--- src/rtl/bus_pkg.sv ---
// bus_pkg: constants shared by the CPU-bus slave blocks.
//   - register offsets within the 8-byte window decoded from AB[2:0]
//   - CTRL and STAT bit positions
//   - default base address of the timer window
package bus_pkg;

  localparam logic [15:0] BUS_BASE_DEFAULT = 16'hFE00;

  localparam logic [2:0] REG_CNT_L = 3'd0;
  localparam logic [2:0] REG_CNT_H = 3'd1;
  localparam logic [2:0] REG_RLD_L = 3'd2;
  localparam logic [2:0] REG_RLD_H = 3'd3;
  localparam logic [2:0] REG_CTRL  = 3'd4;
  localparam logic [2:0] REG_STAT  = 3'd5;
  localparam logic [2:0] REG_PRE   = 3'd6;

  localparam int CTRL_RUN      = 0;
  localparam int CTRL_ONESHOT  = 1;
  localparam int CTRL_TIRQ_EN  = 2;
  localparam int CTRL_EIRQ_EN  = 3;
  localparam int CTRL_EDGE_POL = 4;

  localparam int STAT_TFLAG = 0;
  localparam int STAT_EFLAG = 1;
  localparam int STAT_IRQ   = 7;

endpackage

--- src/rtl/edge_sync.sv ---
// edge_sync: brings an asynchronous line into the clk domain and emits a
// one-cycle pulse on the selected edge.
// Ports:
//   clk        - clock
//   reset_n    - asynchronous active-low reset
//   async_in   - asynchronous input line
//   rising_sel - 1 = detect rising edges, 0 = detect falling edges
//   pulse      - one-cycle pulse, valid while the synchronised level differs
//                from the previous synchronised level in the chosen direction
module edge_sync (
  input  logic clk,
  input  logic reset_n,
  input  logic async_in,
  input  logic rising_sel,
  output logic pulse
);

  logic sync1_reg;
  logic sync2_reg;
  logic prev_reg;

  always_ff @(posedge clk or negedge reset_n) begin
    if (!reset_n) begin
      sync1_reg <= 1'b0;
      sync2_reg <= 1'b0;
      prev_reg  <= 1'b0;
    end else begin
      sync1_reg <= async_in;
      sync2_reg <= sync1_reg;
      prev_reg  <= sync2_reg;
    end
  end

  assign pulse = rising_sel ? (sync2_reg & ~prev_reg) : (~sync2_reg & prev_reg);

endmodule

--- src/rtl/bus_timer.sv ---
// bus_timer: memory-mapped timer / interrupt responder on the CPU bus.
// Ports:
//   clk, reset_n - clock and asynchronous active-low reset
//   AB, DO, WE   - CPU address, write data, write strobe
//   DI, hit      - registered read data and "DI is ours" flag (one-cycle latency)
//   ext_irq      - asynchronous external interrupt line
//   irq          - registered level interrupt request to the core
module bus_timer
  import bus_pkg::*;
#(
  parameter logic [15:0] BASE = BUS_BASE_DEFAULT
) (
  input  logic        clk,
  input  logic        reset_n,
  input  logic [15:0] AB,
  input  logic [7:0]  DO,
  input  logic        WE,
  output logic [7:0]  DI,
  output logic        hit,
  input  logic        ext_irq,
  output logic        irq
);

  logic [4:0]  ctrl_reg, ctrl_next;
  logic        tflag_reg, tflag_next;
  logic        eflag_reg, eflag_next;
  logic [7:0]  pre_reg, rld_l_reg, shadow_reg, pcnt_reg;
  logic [15:0] reload_reg, counter_reg;
  logic        irq_reg;
  logic [7:0]  rdata_next;

  logic       sel, rd_en, wr_en;
  logic [2:0] off;
  logic       tick, expire, ext_pulse;

  assign off   = AB[2:0];
  assign sel   = (AB[15:3] == BASE[15:3]);
  assign rd_en = sel & ~WE;
  assign wr_en = sel & WE;

  assign tick   = ctrl_reg[CTRL_RUN] && (pcnt_reg == 8'd0);
  assign expire = tick && (counter_reg == 16'd0);

  edge_sync u_ext (
    .clk       (clk),
    .reset_n   (reset_n),
    .async_in  (ext_irq),
    .rising_sel(ctrl_reg[CTRL_EDGE_POL]),
    .pulse     (ext_pulse)
  );

  // Control and flags: hardware set beats a same-cycle W1C; a one-shot
  // expiry clears run after any same-cycle CTRL write has been applied.
  always_comb begin
    ctrl_next  = ctrl_reg;
    tflag_next = tflag_reg;
    eflag_next = eflag_reg;
    if (wr_en && off == REG_CTRL) ctrl_next = DO[4:0];
    if (expire && ctrl_reg[CTRL_ONESHOT]) ctrl_next[CTRL_RUN] = 1'b0;
    if (wr_en && off == REG_STAT && DO[STAT_TFLAG]) tflag_next = 1'b0;
    if (wr_en && off == REG_STAT && DO[STAT_EFLAG]) eflag_next = 1'b0;
    if (expire) tflag_next = 1'b1;
    if (ext_pulse) eflag_next = 1'b1;
  end

  always_comb begin
    rdata_next = 8'h00;
    case (off)
      REG_CNT_L: rdata_next = counter_reg[7:0];
      REG_CNT_H: rdata_next = shadow_reg;
      REG_CTRL:  rdata_next = {3'b000, ctrl_reg};
      REG_STAT: begin
        rdata_next[STAT_TFLAG] = tflag_reg;
        rdata_next[STAT_EFLAG] = eflag_reg;
        rdata_next[STAT_IRQ]   = irq_reg;
      end
      REG_PRE:   rdata_next = pre_reg;
      default:   rdata_next = 8'h00;
    endcase
  end

  always_ff @(posedge clk or negedge reset_n) begin
    if (!reset_n) begin
      ctrl_reg    <= '0;
      tflag_reg   <= 1'b0;
      eflag_reg   <= 1'b0;
      pre_reg     <= '0;
      rld_l_reg   <= '0;
      shadow_reg  <= '0;
      pcnt_reg    <= '0;
      reload_reg  <= '0;
      counter_reg <= '0;
      irq_reg     <= 1'b0;
      DI          <= '0;
      hit         <= 1'b0;
    end else begin
      ctrl_reg  <= ctrl_next;
      tflag_reg <= tflag_next;
      eflag_reg <= eflag_next;
      irq_reg   <= (tflag_reg & ctrl_reg[CTRL_TIRQ_EN]) | (eflag_reg & ctrl_reg[CTRL_EIRQ_EN]);

      if (wr_en && off == REG_PRE)   pre_reg   <= DO;
      if (wr_en && off == REG_RLD_L) rld_l_reg <= DO;

      // Prescaler parks at PRE while stopped so a fresh start divides by PRE+1.
      if (!ctrl_reg[CTRL_RUN] || pcnt_reg == 8'd0) pcnt_reg <= pre_reg;
      else                                         pcnt_reg <= pcnt_reg - 8'd1;

      // An RLD_H write overrides whatever the tick would have done to the counter.
      if (wr_en && off == REG_RLD_H) begin
        reload_reg  <= {DO, rld_l_reg};
        counter_reg <= {DO, rld_l_reg};
      end else if (tick) begin
        if (counter_reg != 16'd0)           counter_reg <= counter_reg - 16'd1;
        else if (!ctrl_reg[CTRL_ONESHOT])   counter_reg <= reload_reg;
      end

      // Reading the low byte freezes the high byte for a coherent 16-bit read.
      if (rd_en && off == REG_CNT_L) shadow_reg <= counter_reg[15:8];

      hit <= rd_en;
      DI  <= rd_en ? rdata_next : 8'h00;
    end
  end

  assign irq = irq_reg;

endmodule

--- config.mk ---
export PLATFORM = ihp-sg13g2
export DESIGN_NAME = bus_timer
export DESIGN_NICKNAME = d
export VERILOG_FILES = /design/src/rtl/bus_pkg.sv /design/src/rtl/edge_sync.sv /design/src/rtl/bus_timer.sv
export SDC_FILE = /design/constraint.sdc
export NUM_CORES = 1
export LEC_CHECK = 0
export BUFFER_PORTS_ARGS = -buffer_cell sg13g2_buf_2
export CAP_MARGIN = 5
export CORE_MARGIN = 20
export CORE_UTILIZATION = 41
export DETAILED_ROUTE_END_ITERATION = 8
export PLACE_DENSITY_LB_ADDON = 0.1
export SLEW_MARGIN = 10
export SYNTH_ARGS = -nofsm -noshare
export SYNTH_HDL_FRONTEND = slang
export SYNTH_SLANG_ARGS = --single-unit
--- constraint.sdc ---
create_clock -name clk -period 2.7 [get_ports clk]
set_input_delay 0.27 -clock clk [delete_from_list [all_inputs] [get_ports clk]]
set_output_delay 0.27 -clock clk [all_outputs]
set_load 0.02 [all_outputs]
# After elaboration in Yosys (flattened, before gate mapping)
# Cells that the tools add are included.
[totals]
reg_bits = 84
in_bits = 28
output_inout_bits = 10
word_cells = 74
[op_classes]
add_sub_neg = 2
eq_ne = 8
mux = 16
bitwise_logic = 10
reduce_logical = 22
[op_table]
columns = ["operator", "n"]
rows = [
  ["$mux W16", 4],
  ["$pmux W5 S4", 1],
  ["$logic_not A16 Y1", 1],
  ["$mux W8", 2],
  ["$reduce_bool A16 Y1", 1],
  ["$sub A16 B1 Y16 const B", 1],
  ["$eq A13 B13 Y1 const B", 1],
  ["$logic_and A1 B1 Y1", 11],
  ["$pmux W2 S5", 1],
  ["$eq A3 B3 Y1 const B", 3],
  ["$logic_not A8 Y1", 1],
  ["$reduce_bool A2 Y1", 4],
  ["$sub A8 B1 Y8 const B", 1],
  ["$mux W1", 7],
  ["$and A1 B1 Y1", 6],
  ["$eq A3 B2 Y1 const B", 2],
  ["$pmux W1 S4", 1],
  ["$eq A3 B1 Y1 const B", 1],
  ["$logic_not A3 Y1", 1],
  ["$ne A3 B1 Y1 const B", 1],
  ["$not A1 Y1", 3],
  ["$reduce_and A2 Y1", 1],
  ["$logic_not A1 Y1", 1],
  ["$logic_or A1 B1 Y1", 1],
  ["$or A1 B1 Y1", 1],
]

# Longest topological paths before layout
# Gate-level depths: netlist of run 1.
[depth]
depth_word = 6
ltp_mapped = 7
depth_no_buf = 6

# Hierarchy
# From an unflattened synthesis of run 1, not the netlist that was laid out.
[hier_totals]
cells_unflattened = 431
area_unflattened_um2 = 7768.8
[modules_own_cells]
columns = ["module", "n_inst", "cells_each", "area_per_inst_um2", "seq_area_each_um2"]
rows = [
  ["bus_timer", 1, 425, 7591.0, 3968.1],
  ["edge_sync", 1, 6, 177.8, 147.0],
]

# Worst setup path before layout of run 1
# OpenSTA, ideal clock, no wires.
[synth_timing]
path_kind = "input -> register"
startpoint = "input port AB[7]"
endpoint = "register pre_reg[0]"
setup_time_ns = 0.122
arrival_ns = 1.268
t_required_ns = 2.578
setup_slack_ns = 1.309
cell_stages = 4
path_buffers = 0
cell_sequence = "nor4_2 nand4_1 nor4_2 mux2_1"
[synth_via]
elab_chain_len = 3
[synth_lines]
columns = ["item", "line_no", "source"]
rows = [
  ["start: declaration", "bus_timer.sv:15", "input logic [15:0] AB,"],
  ["$eq A13 B13 Y1", "bus_timer.sv:37", "assign sel = (AB[15:3] == BASE[15:3]);"],
  ["$and A1 B1 Y1", "bus_timer.sv:39", "assign wr_en = sel & WE;"],
  ["$logic_and A1 B1 Y1", "bus_timer.sv:102", "if (wr_en && off == REG_PRE) pre_reg <= DO;"],
  ["end signal: assignment", "bus_timer.sv:87", "pre_reg <= '0;"],
  ["end signal: assignment", "bus_timer.sv:102", ""],
  ["end: declaration", "bus_timer.sv:27", "logic [7:0] pre_reg, rld_l_reg, shadow_reg, pcnt_reg;"],
]
# No other way between the ends.
# A chain may end at the register's enable or synchronous reset.

# Worst setup path after layout of run 1
[layout_timing]
startpoint = "register pcnt_reg[5]"
endpoint = "register counter_reg[4]"
[layout_via]
elab_chain_len = 4
[layout_lines]
columns = ["item", "line_no", "source"]
rows = [
  ["start: declaration", "bus_timer.sv:27", ""],
  ["start signal: assignment", "bus_timer.sv:106", "if (!ctrl_reg[CTRL_RUN] || pcnt_reg == 8'd0) pcnt_reg <= pre_reg;"],
  ["start signal: assignment", "bus_timer.sv:107", "else pcnt_reg <= pcnt_reg - 8'd1;"],
  ["$logic_not A8 Y1", "bus_timer.sv:41", "assign tick = ctrl_reg[CTRL_RUN] && (pcnt_reg == 8'd0);"],
  ["$logic_and A1 B1 Y1", "bus_timer.sv:41", ""],
  ["$reduce_bool A2 Y1 (no line)", "--", ""],
  ["$reduce_and A2 Y1 (no line)", "--", ""],
  ["end signal: assignment", "bus_timer.sv:112", "counter_reg <= {DO, rld_l_reg};"],
  ["end signal: assignment", "bus_timer.sv:114", "if (counter_reg != 16'd0) counter_reg <= counter_reg - 16'd1;"],
  ["end signal: assignment", "bus_timer.sv:115", "else if (!ctrl_reg[CTRL_ONESHOT]) counter_reg <= reload_reg;"],
  ["end: declaration", "bus_timer.sv:28", "logic [15:0] reload_reg, counter_reg;"],
]
# No other way between the ends.

==> impl_metrics.csv, run 1 <==
group,metric,value,unit
timing,slew_viol_final,0,
floorplanning,io_pins,38,
layout,final_cells,479,
worst_setup_path,cp-start-kind,"register",
layout,mostFrequentLayoutCells,"dfrbpq_1 (84), mux2_1 (46), o21ai_1 (43), buf_2 (37), inv_1 (35)",
logic_synthesis,synthMuxAreaShare,0.1132,
worst_setup_path,crit_cells,6,
timing,setup_viol,0,
drt,drc,0,
worst_setup_path,critPathMaxStageDelay,400,ps
drt,vias,3147,
logic_synthesis,synth_top_cell_by_area,"dfrbpq_1",
floorplanning,initial_core_util,0.4283,
grt,gr-total-overflow,0,
logic_synthesis,yosysUniqueCellTypes,30,
logic_synthesis,synth.top_cell.area_share,0.5582,
drt,drt-pass1-iter-count,5,
timing,max_freq,610.8,MHz
drt,wl,14.42,mm
status,outcome,"finished, violations left",
worst_setup_path,crit_top_cell,"nand3_1",
clock_tree,cts_sinks,84,
status,violations,"fanout limit",
clock_tree,cts_tree,"built",
logic_synthesis,ys_seq_area_frac,0.5582,
layout,drive_above_1_share,0.1253,
timing,fin_crit_sh,0.6063,
worst_setup_path,critPathCaptureType,"register",
floorplanning,num_rows,34,
worst_setup_path,crit_path_max_fanout,8,
layout,final_common_cell,"dfrbpq_1",
worst_setup_path,crit_type,"register to register",
clock_tree,worstSkewPairLatency,340,ps
layout,fin_area,0.008268,mm²
worst_setup_path,cp_slowest_cell,"nand3_1",
logic_synthesis,synth_compound_area_frac,0.09889,
pwr,power.total,2.510,mW
worst_setup_path,critPathRequiredTime,2910,ps
logic_synthesis,synth-main-ff-cell,"dfrbpq_1",
logic_synthesis,synth_fp_nets,427,
timing,maxSlewHeadroom,0.7818,
timing,tns,0,ps
placement,gp_congestion,0.4822,
timing,tightest_slew,547.2,ps
floorplanning,die_h,174.1,µm
floorplanning,core,0.01721,mm²
run,maxCapViolations,0,
drt,drt_iter0_drc,170,
grt,global_route.usage.total,0.06579,
placement,numPortBuffers,37,
placement,hpwl,11.24,mm
logic_synthesis,synthSimpleGateAreaFrac,0.1910,
clock_tree,htree_levels,4,
timing,whs,135.6,ps
pwr,p_per_area,303.6,mW/mm²
logic_synthesis,synthCells,399,
worst_hold_path,min_path_type,"input port to register",
logic_synthesis,syn-cell-area,0.007372,mm²
timing,hold_viol,0,
layout,area_delta_synth_final,12.16,%
floorplanning,nWellTaps,0,
floorplanning,die_w,174.1,µm
drt,viasPerCell,6.570,
layout,finalNetCount,497,
pwr,max-vdd-ir-drop,5101,µV
layout,diodes,0,
logic_synthesis,synth_warnings,1,
grt,grt_max_degree,17,
clock_tree,post_cts.repair.setup_buffers,0,
timing,skew,4.374,ps
logic_synthesis,synth-xor-area-share,0.003938,
logic_synthesis,ys_seq_elements,84,
drt,antenna_left,0,
worst_setup_path,path_cells,"nor4_1 > nand3_1 > nor2_1 > nand2b_1 > o21ai_1 > nand3_1",
timing,post-route-min-period,1637,ps
logic_synthesis,synth_comb_area_leader,"simple AND/OR/NAND/NOR gates",
worst_hold_path,holdPathStages,3,
clock_tree,cts.path.max_buffers,2,
floorplanning,dieArea,0.03031,mm²
grt,grt_pass1_vias,3275,
logic_synthesis,syn_area_per_cell,18.48,µm²
pwr,p_leak,599.8,nW
placement,placedInstanceArea,0.007795,mm²
clock_tree,ctsResizeCount,0,
grt,grt_pass1_wl,22.41,mm
timing,rsz0062_at_grt,"false",
worst_setup_path,ff2ff_path_depth,6,
drt,wl_per_cell,30.10,µm
placement,dp_cells,449,
clock_tree,clk_pin_slew,40,ps
worst_setup_path,critPathArrivalTime,1850,ps
grt,antenna_found_initial,0,
clock_tree,cts_made_buffers,17,
clock_tree,cts_hold_buf,0,
worst_setup_path,crit_family,"simple AND/OR/NAND/NOR gates",
clock_tree,cts-root-buf,"buf_4",
timing,drv_fanout,1,
logic_synthesis,yosys-top-cells-area,"dfrbpq_1 (56%), mux2_1 (11%), o21ai_1 (5.3%)",
worst_setup_path,path_buf_inv,0,
## worst register-to-register path, stage delays in order (launching register included)
cell and delay (ps):
dfrbpq_1 230, nor4_1 290, nand3_1 400, nor2_1 210, nand2b_1 150, o21ai_1 130
nand3_1 90
## routing by layer
| layer | global-route usage | vias up | wire [µm] |
|---|---|---|---|
| Metal4 | 0.001480 | 2 | 339 |
| Metal3 | 0.1045 | 56 | 6438 |
| Metal1 | - | 1633 | - |
| Metal5 | 0 | - | 7 |
| Metal2 | 0.1644 | 1456 | 7630 |
## cells by family after synthesis
kind of cell / Yosys count
xor+xnor: 2
compound gates: 76
buf+inv: 40
flops: 84
simple gates: 151
mux: 46
## cells in the mapped netlist, drive strengths merged (4+ instances only)
master / n
nand3: 25
dfrbpq: 84
nand2: 33
nand4: 6
mux2: 46
and3: 4
inv: 23
a21oi: 18
nor3: 13
nor2b: 7
nand2b: 10
a22oi: 11
and2: 8
nor2: 25
nor4: 8
or4: 4
o21ai: 43
buf: 17
## per-stage QoR
stage,utilization,worst slack (ps)
5_1_grt,0.4804,920.5
4_1_cts,0.4794,1080
2_1_floorplan,-,1309
3_5_place_dp,0.4529,878.9
6_report,0.4804,1063
3_3_place_gp,0.4529,933.9
## worst paths after layout
path                                            from                    endpoint  slack, ps
min in group asynchronous                    reset_n      pre_reg[5]$_DFFE_PN0P_        150
min reg2reg                u_ext.sync1_reg$_DFF_PN0_   u_ext.sync2_reg$_DFF_PN0_        200
min                                            DO[0]   reload_reg[8]$_DFFE_PN0P_        140
max                            pcnt_reg[5]$_DFF_PN0_  counter_reg[4]$_DFFE_PN0P_       1060
max reg2reg                    pcnt_reg[5]$_DFF_PN0_  counter_reg[4]$_DFFE_PN0P_       1060
max in group asynchronous                    reset_n  counter_reg[1]$_DFFE_PN0P_       1860
## final cells by class
cell class | count | area [µm²]
Clock inverter | 12 | 65.32
Timing Repair Buffer | 68 | 569.7
Sequential cell | 84 | 4115
Clock buffer | 17 | 391.9
Inverter | 23 | 125.2
Fill cell | 1002 | 8943
Multi-Input combinational cell | 275 | 3001
## power breakdown
group | internal [mW] | switching [mW]
clock | 0.460 | 0.337
sequential | 1.65 | 0.00173
combinational | 0.0215 | 0.0411
No activity file was read; power rests on OpenSTA's default activity.
==> run 2: changes to the inputs <==
==> constraint.sdc (replaced) <==
create_clock -name clk -period 1.5 [get_ports clk]
set_input_delay 0.15 -clock clk [delete_from_list [all_inputs] [get_ports clk]]
set_output_delay 0.15 -clock clk [all_outputs]
set_load 0.02 [all_outputs]
==> run 2 against run 1 <==
Net effect: the flow still finishes with violations (fanout limit); sequential power up 80%; flip-flop and latch count unchanged; sequential share of layout area down 2.1 points; worst setup slack worse by 990 ps; critical path type unchanged; critical path depth up 1; count of clock-buffer cells in the layout unchanged.
==> impl_metrics.csv, run 2 (synthesis results as in run 1) <==
group,metric,value,unit
status,outcome,"finished, violations left",
status,violations,"fanout limit",
worst_setup_path,r2r-start,"counter_reg[3]$_DFFE_PN0P_",
worst_setup_path,cp-startpoint,"counter_reg[3]$_DFFE_PN0P_",
timing,hold_viol,0,
clock_tree,cts_sinks,84,
pwr,comb_power_share,0.026,
floorplanning,io_pins,38,
worst_hold_path,min_from,"DO[0]",
pwr,switchingPower,0.6784,mW
timing,fin_crit_sh,0.9534,
grt,antenna_found_initial,0,
worst_setup_path,crit_family,"simple AND/OR/NAND/NOR gates",
floorplanning,die_h,174.1,µm
worst_setup_path,path_buf_inv,1,
floorplanning,initial_core_util,0.4283,
pwr,p_per_area,523.8,mW/mm²
layout,fin_area,0.008624,mm²
timing,post-route-min-period,1430,ps
layout,nFillCells,995,
drt,antenna_left,0,
timing,slew_viol_final,0,
grt,use_metal4,0.002071,
drt,drt_iter0_drc,139,
clock_tree,htree_levels,4,
worst_setup_path,critPathArrivalTime,1650,ps
layout,diodes,0,
layout,finalNetCount,538,
clock_tree,worstSkewPairLatency,340,ps
timing,skew,7.151,ps
timing,tns,0,ps
timing,setup_viol,0,
pwr,max-vdd-ir-drop,4808,µV
drt,viasPerCell,6.344,
floorplanning,nWellTaps,0,
worst_setup_path,critPathMaxStageDelay,260,ps
pwr,p_seq_frac,0.657,
timing,max_freq,699.2,MHz
worst_setup_path,critPathRequiredTime,1720,ps
floorplanning,die_w,174.1,µm
clock_tree,clk_pin_slew,30,ps
grt,grt_pass1_wl,23.64,mm
clock_tree,cts_made_buffers,17,
pwr,switching_share,0.1502,
clock_tree,cts_tree,"built",
placement,dp_cells,481,
placement,hpwl,11.62,mm
timing,tightest_slew,282.1,ps
worst_setup_path,path_cells,"nor4_1 > nor2b_2 > nand3_1 > buf_1 > or3_1 > o21ai_1 > mux2_1",
worst_hold_path,min_path_type,"input port to register",
clock_tree,cts-root-buf,"buf_4",
layout,mostFrequentLayoutCells,"dfrbpq_1 (84), buf_1 (61), mux2_1 (46), buf_2 (44), o21ai_1 (43)",
grt,gr-total-overflow,0,
worst_setup_path,cp-start-kind,"register",
layout,final_cells,520,
placement,numPortBuffers,37,
drt,vias,3299,
grt,metal3_usage,0.1087,
pwr,p_leak,577.6,nW
timing,maxSlewHeadroom,0.8875,
layout,post-route-util,0.5011,
floorplanning,core,0.01721,mm²
drt,drc,0,
grt,grt_busiest_layer,"Metal2",
worst_setup_path,crit_path_max_fanout,7,
grt,grt_pass1_vias,3469,
run,maxCapViolations,0,
placement,placedInstanceArea,0.008061,mm²
worst_setup_path,cp_slowest_cell,"nor4_1",
grt,global_route.usage.total,0.06895,
worst_setup_path,critPathCaptureType,"register",
placement,gp_congestion,0.4785,
floorplanning,num_rows,34,
grt,grtUsagemetal2,0.1728,
drt,wl,14.92,mm
pwr,power.total,4.517,mW
pwr,p_int,3.838,mW
drt,wl_per_cell,28.70,µm
layout,area_delta_synth_final,16.98,%
layout,final_common_cell,"dfrbpq_1",
floorplanning,dieArea,0.03031,mm²
drt,drt-pass1-iter-count,4,
layout,drive_above_1_share,0.1404,
timing,drv_fanout,1,
pwr,pwr-share-clk,0.316,
grt,grt_max_degree,17,
clock_tree,cts.path.max_buffers,2,
worst_setup_path,crit_type,"register to register",
## run 2: power by group through the flow
stage	combinational [mW]	sequential [mW]	clock [mW]
2_1_floorplan	0.0312	3.00	0
3_3_place_gp	0.119	3.00	0
3_5_place_dp	0.120	3.00	0
4_1_cts	0.122	2.97	1.46
5_1_grt	0.132	2.97	1.54
6_report	0.119	2.97	1.43
## run 2: tightest hold or removal path, stage by stage
cell and delay, ps:
buf_2 80, nand2_1 40, o21ai_1 40
## run 2: layout make-up
class	count	area, µm²	area share
sequential	84	4115	0.4772
multi-input combinational	275	3016	0.3497
timing repair buffer	109	910.8	0.1056
clock buffer	17	391.9	0.04544
inverter	23	125.2	0.01452
clock inverter	12	65.32	0.007574
## run 2: path summary, 6_finish.rpt
path                       cells past startpoint                     endpoint  slack [ps]
setup / recovery                               7  counter_reg[14]$_DFFE_PN0P_          70
setup reg to reg                               7  counter_reg[14]$_DFFE_PN0P_          70
hold / removal                                 3    reload_reg[8]$_DFFE_PN0P_          20
hold reg to reg                                0    u_ext.sync2_reg$_DFF_PN0_         190
min in group asynchronous                      1    reload_reg[6]$_DFFE_PN0P_          60
max in group asynchronous                      3   counter_reg[2]$_DFFE_PN0P_         900
## run 2: what timing repair did
item | 4_1_cts | 5_1_grt
setup endpoints to repair | 4 | 12
endpoints found under the hold margin | 1 | 0
cloned | 0 | 0
setup buffers | 2 | 7
gates resized for setup | 1 | 2
hold buffers | 1 | 0
pin swaps | 1 | 2
## run 2: through the flow
stage	hold WS [ps]	setup slack (ps)
6_report	18.35	69.87
5_1_grt	13.39	-8.257
4_1_cts	14.84	2.352
3_5_place_dp	184.2	1.378
3_3_place_gp	187.0	-3.876
2_1_floorplan	182.2	229.4
## run 2: layer usage
layer | part of all wire | vias up | wire length (µm)
Metal1 | - | 1715 | -
Metal2 | 0.54 | 1518 | 7999
Metal3 | 0.44 | 66 | 6496
Metal4 | 0.029 | 0 | 427
Metal5 | 0 | - | 0
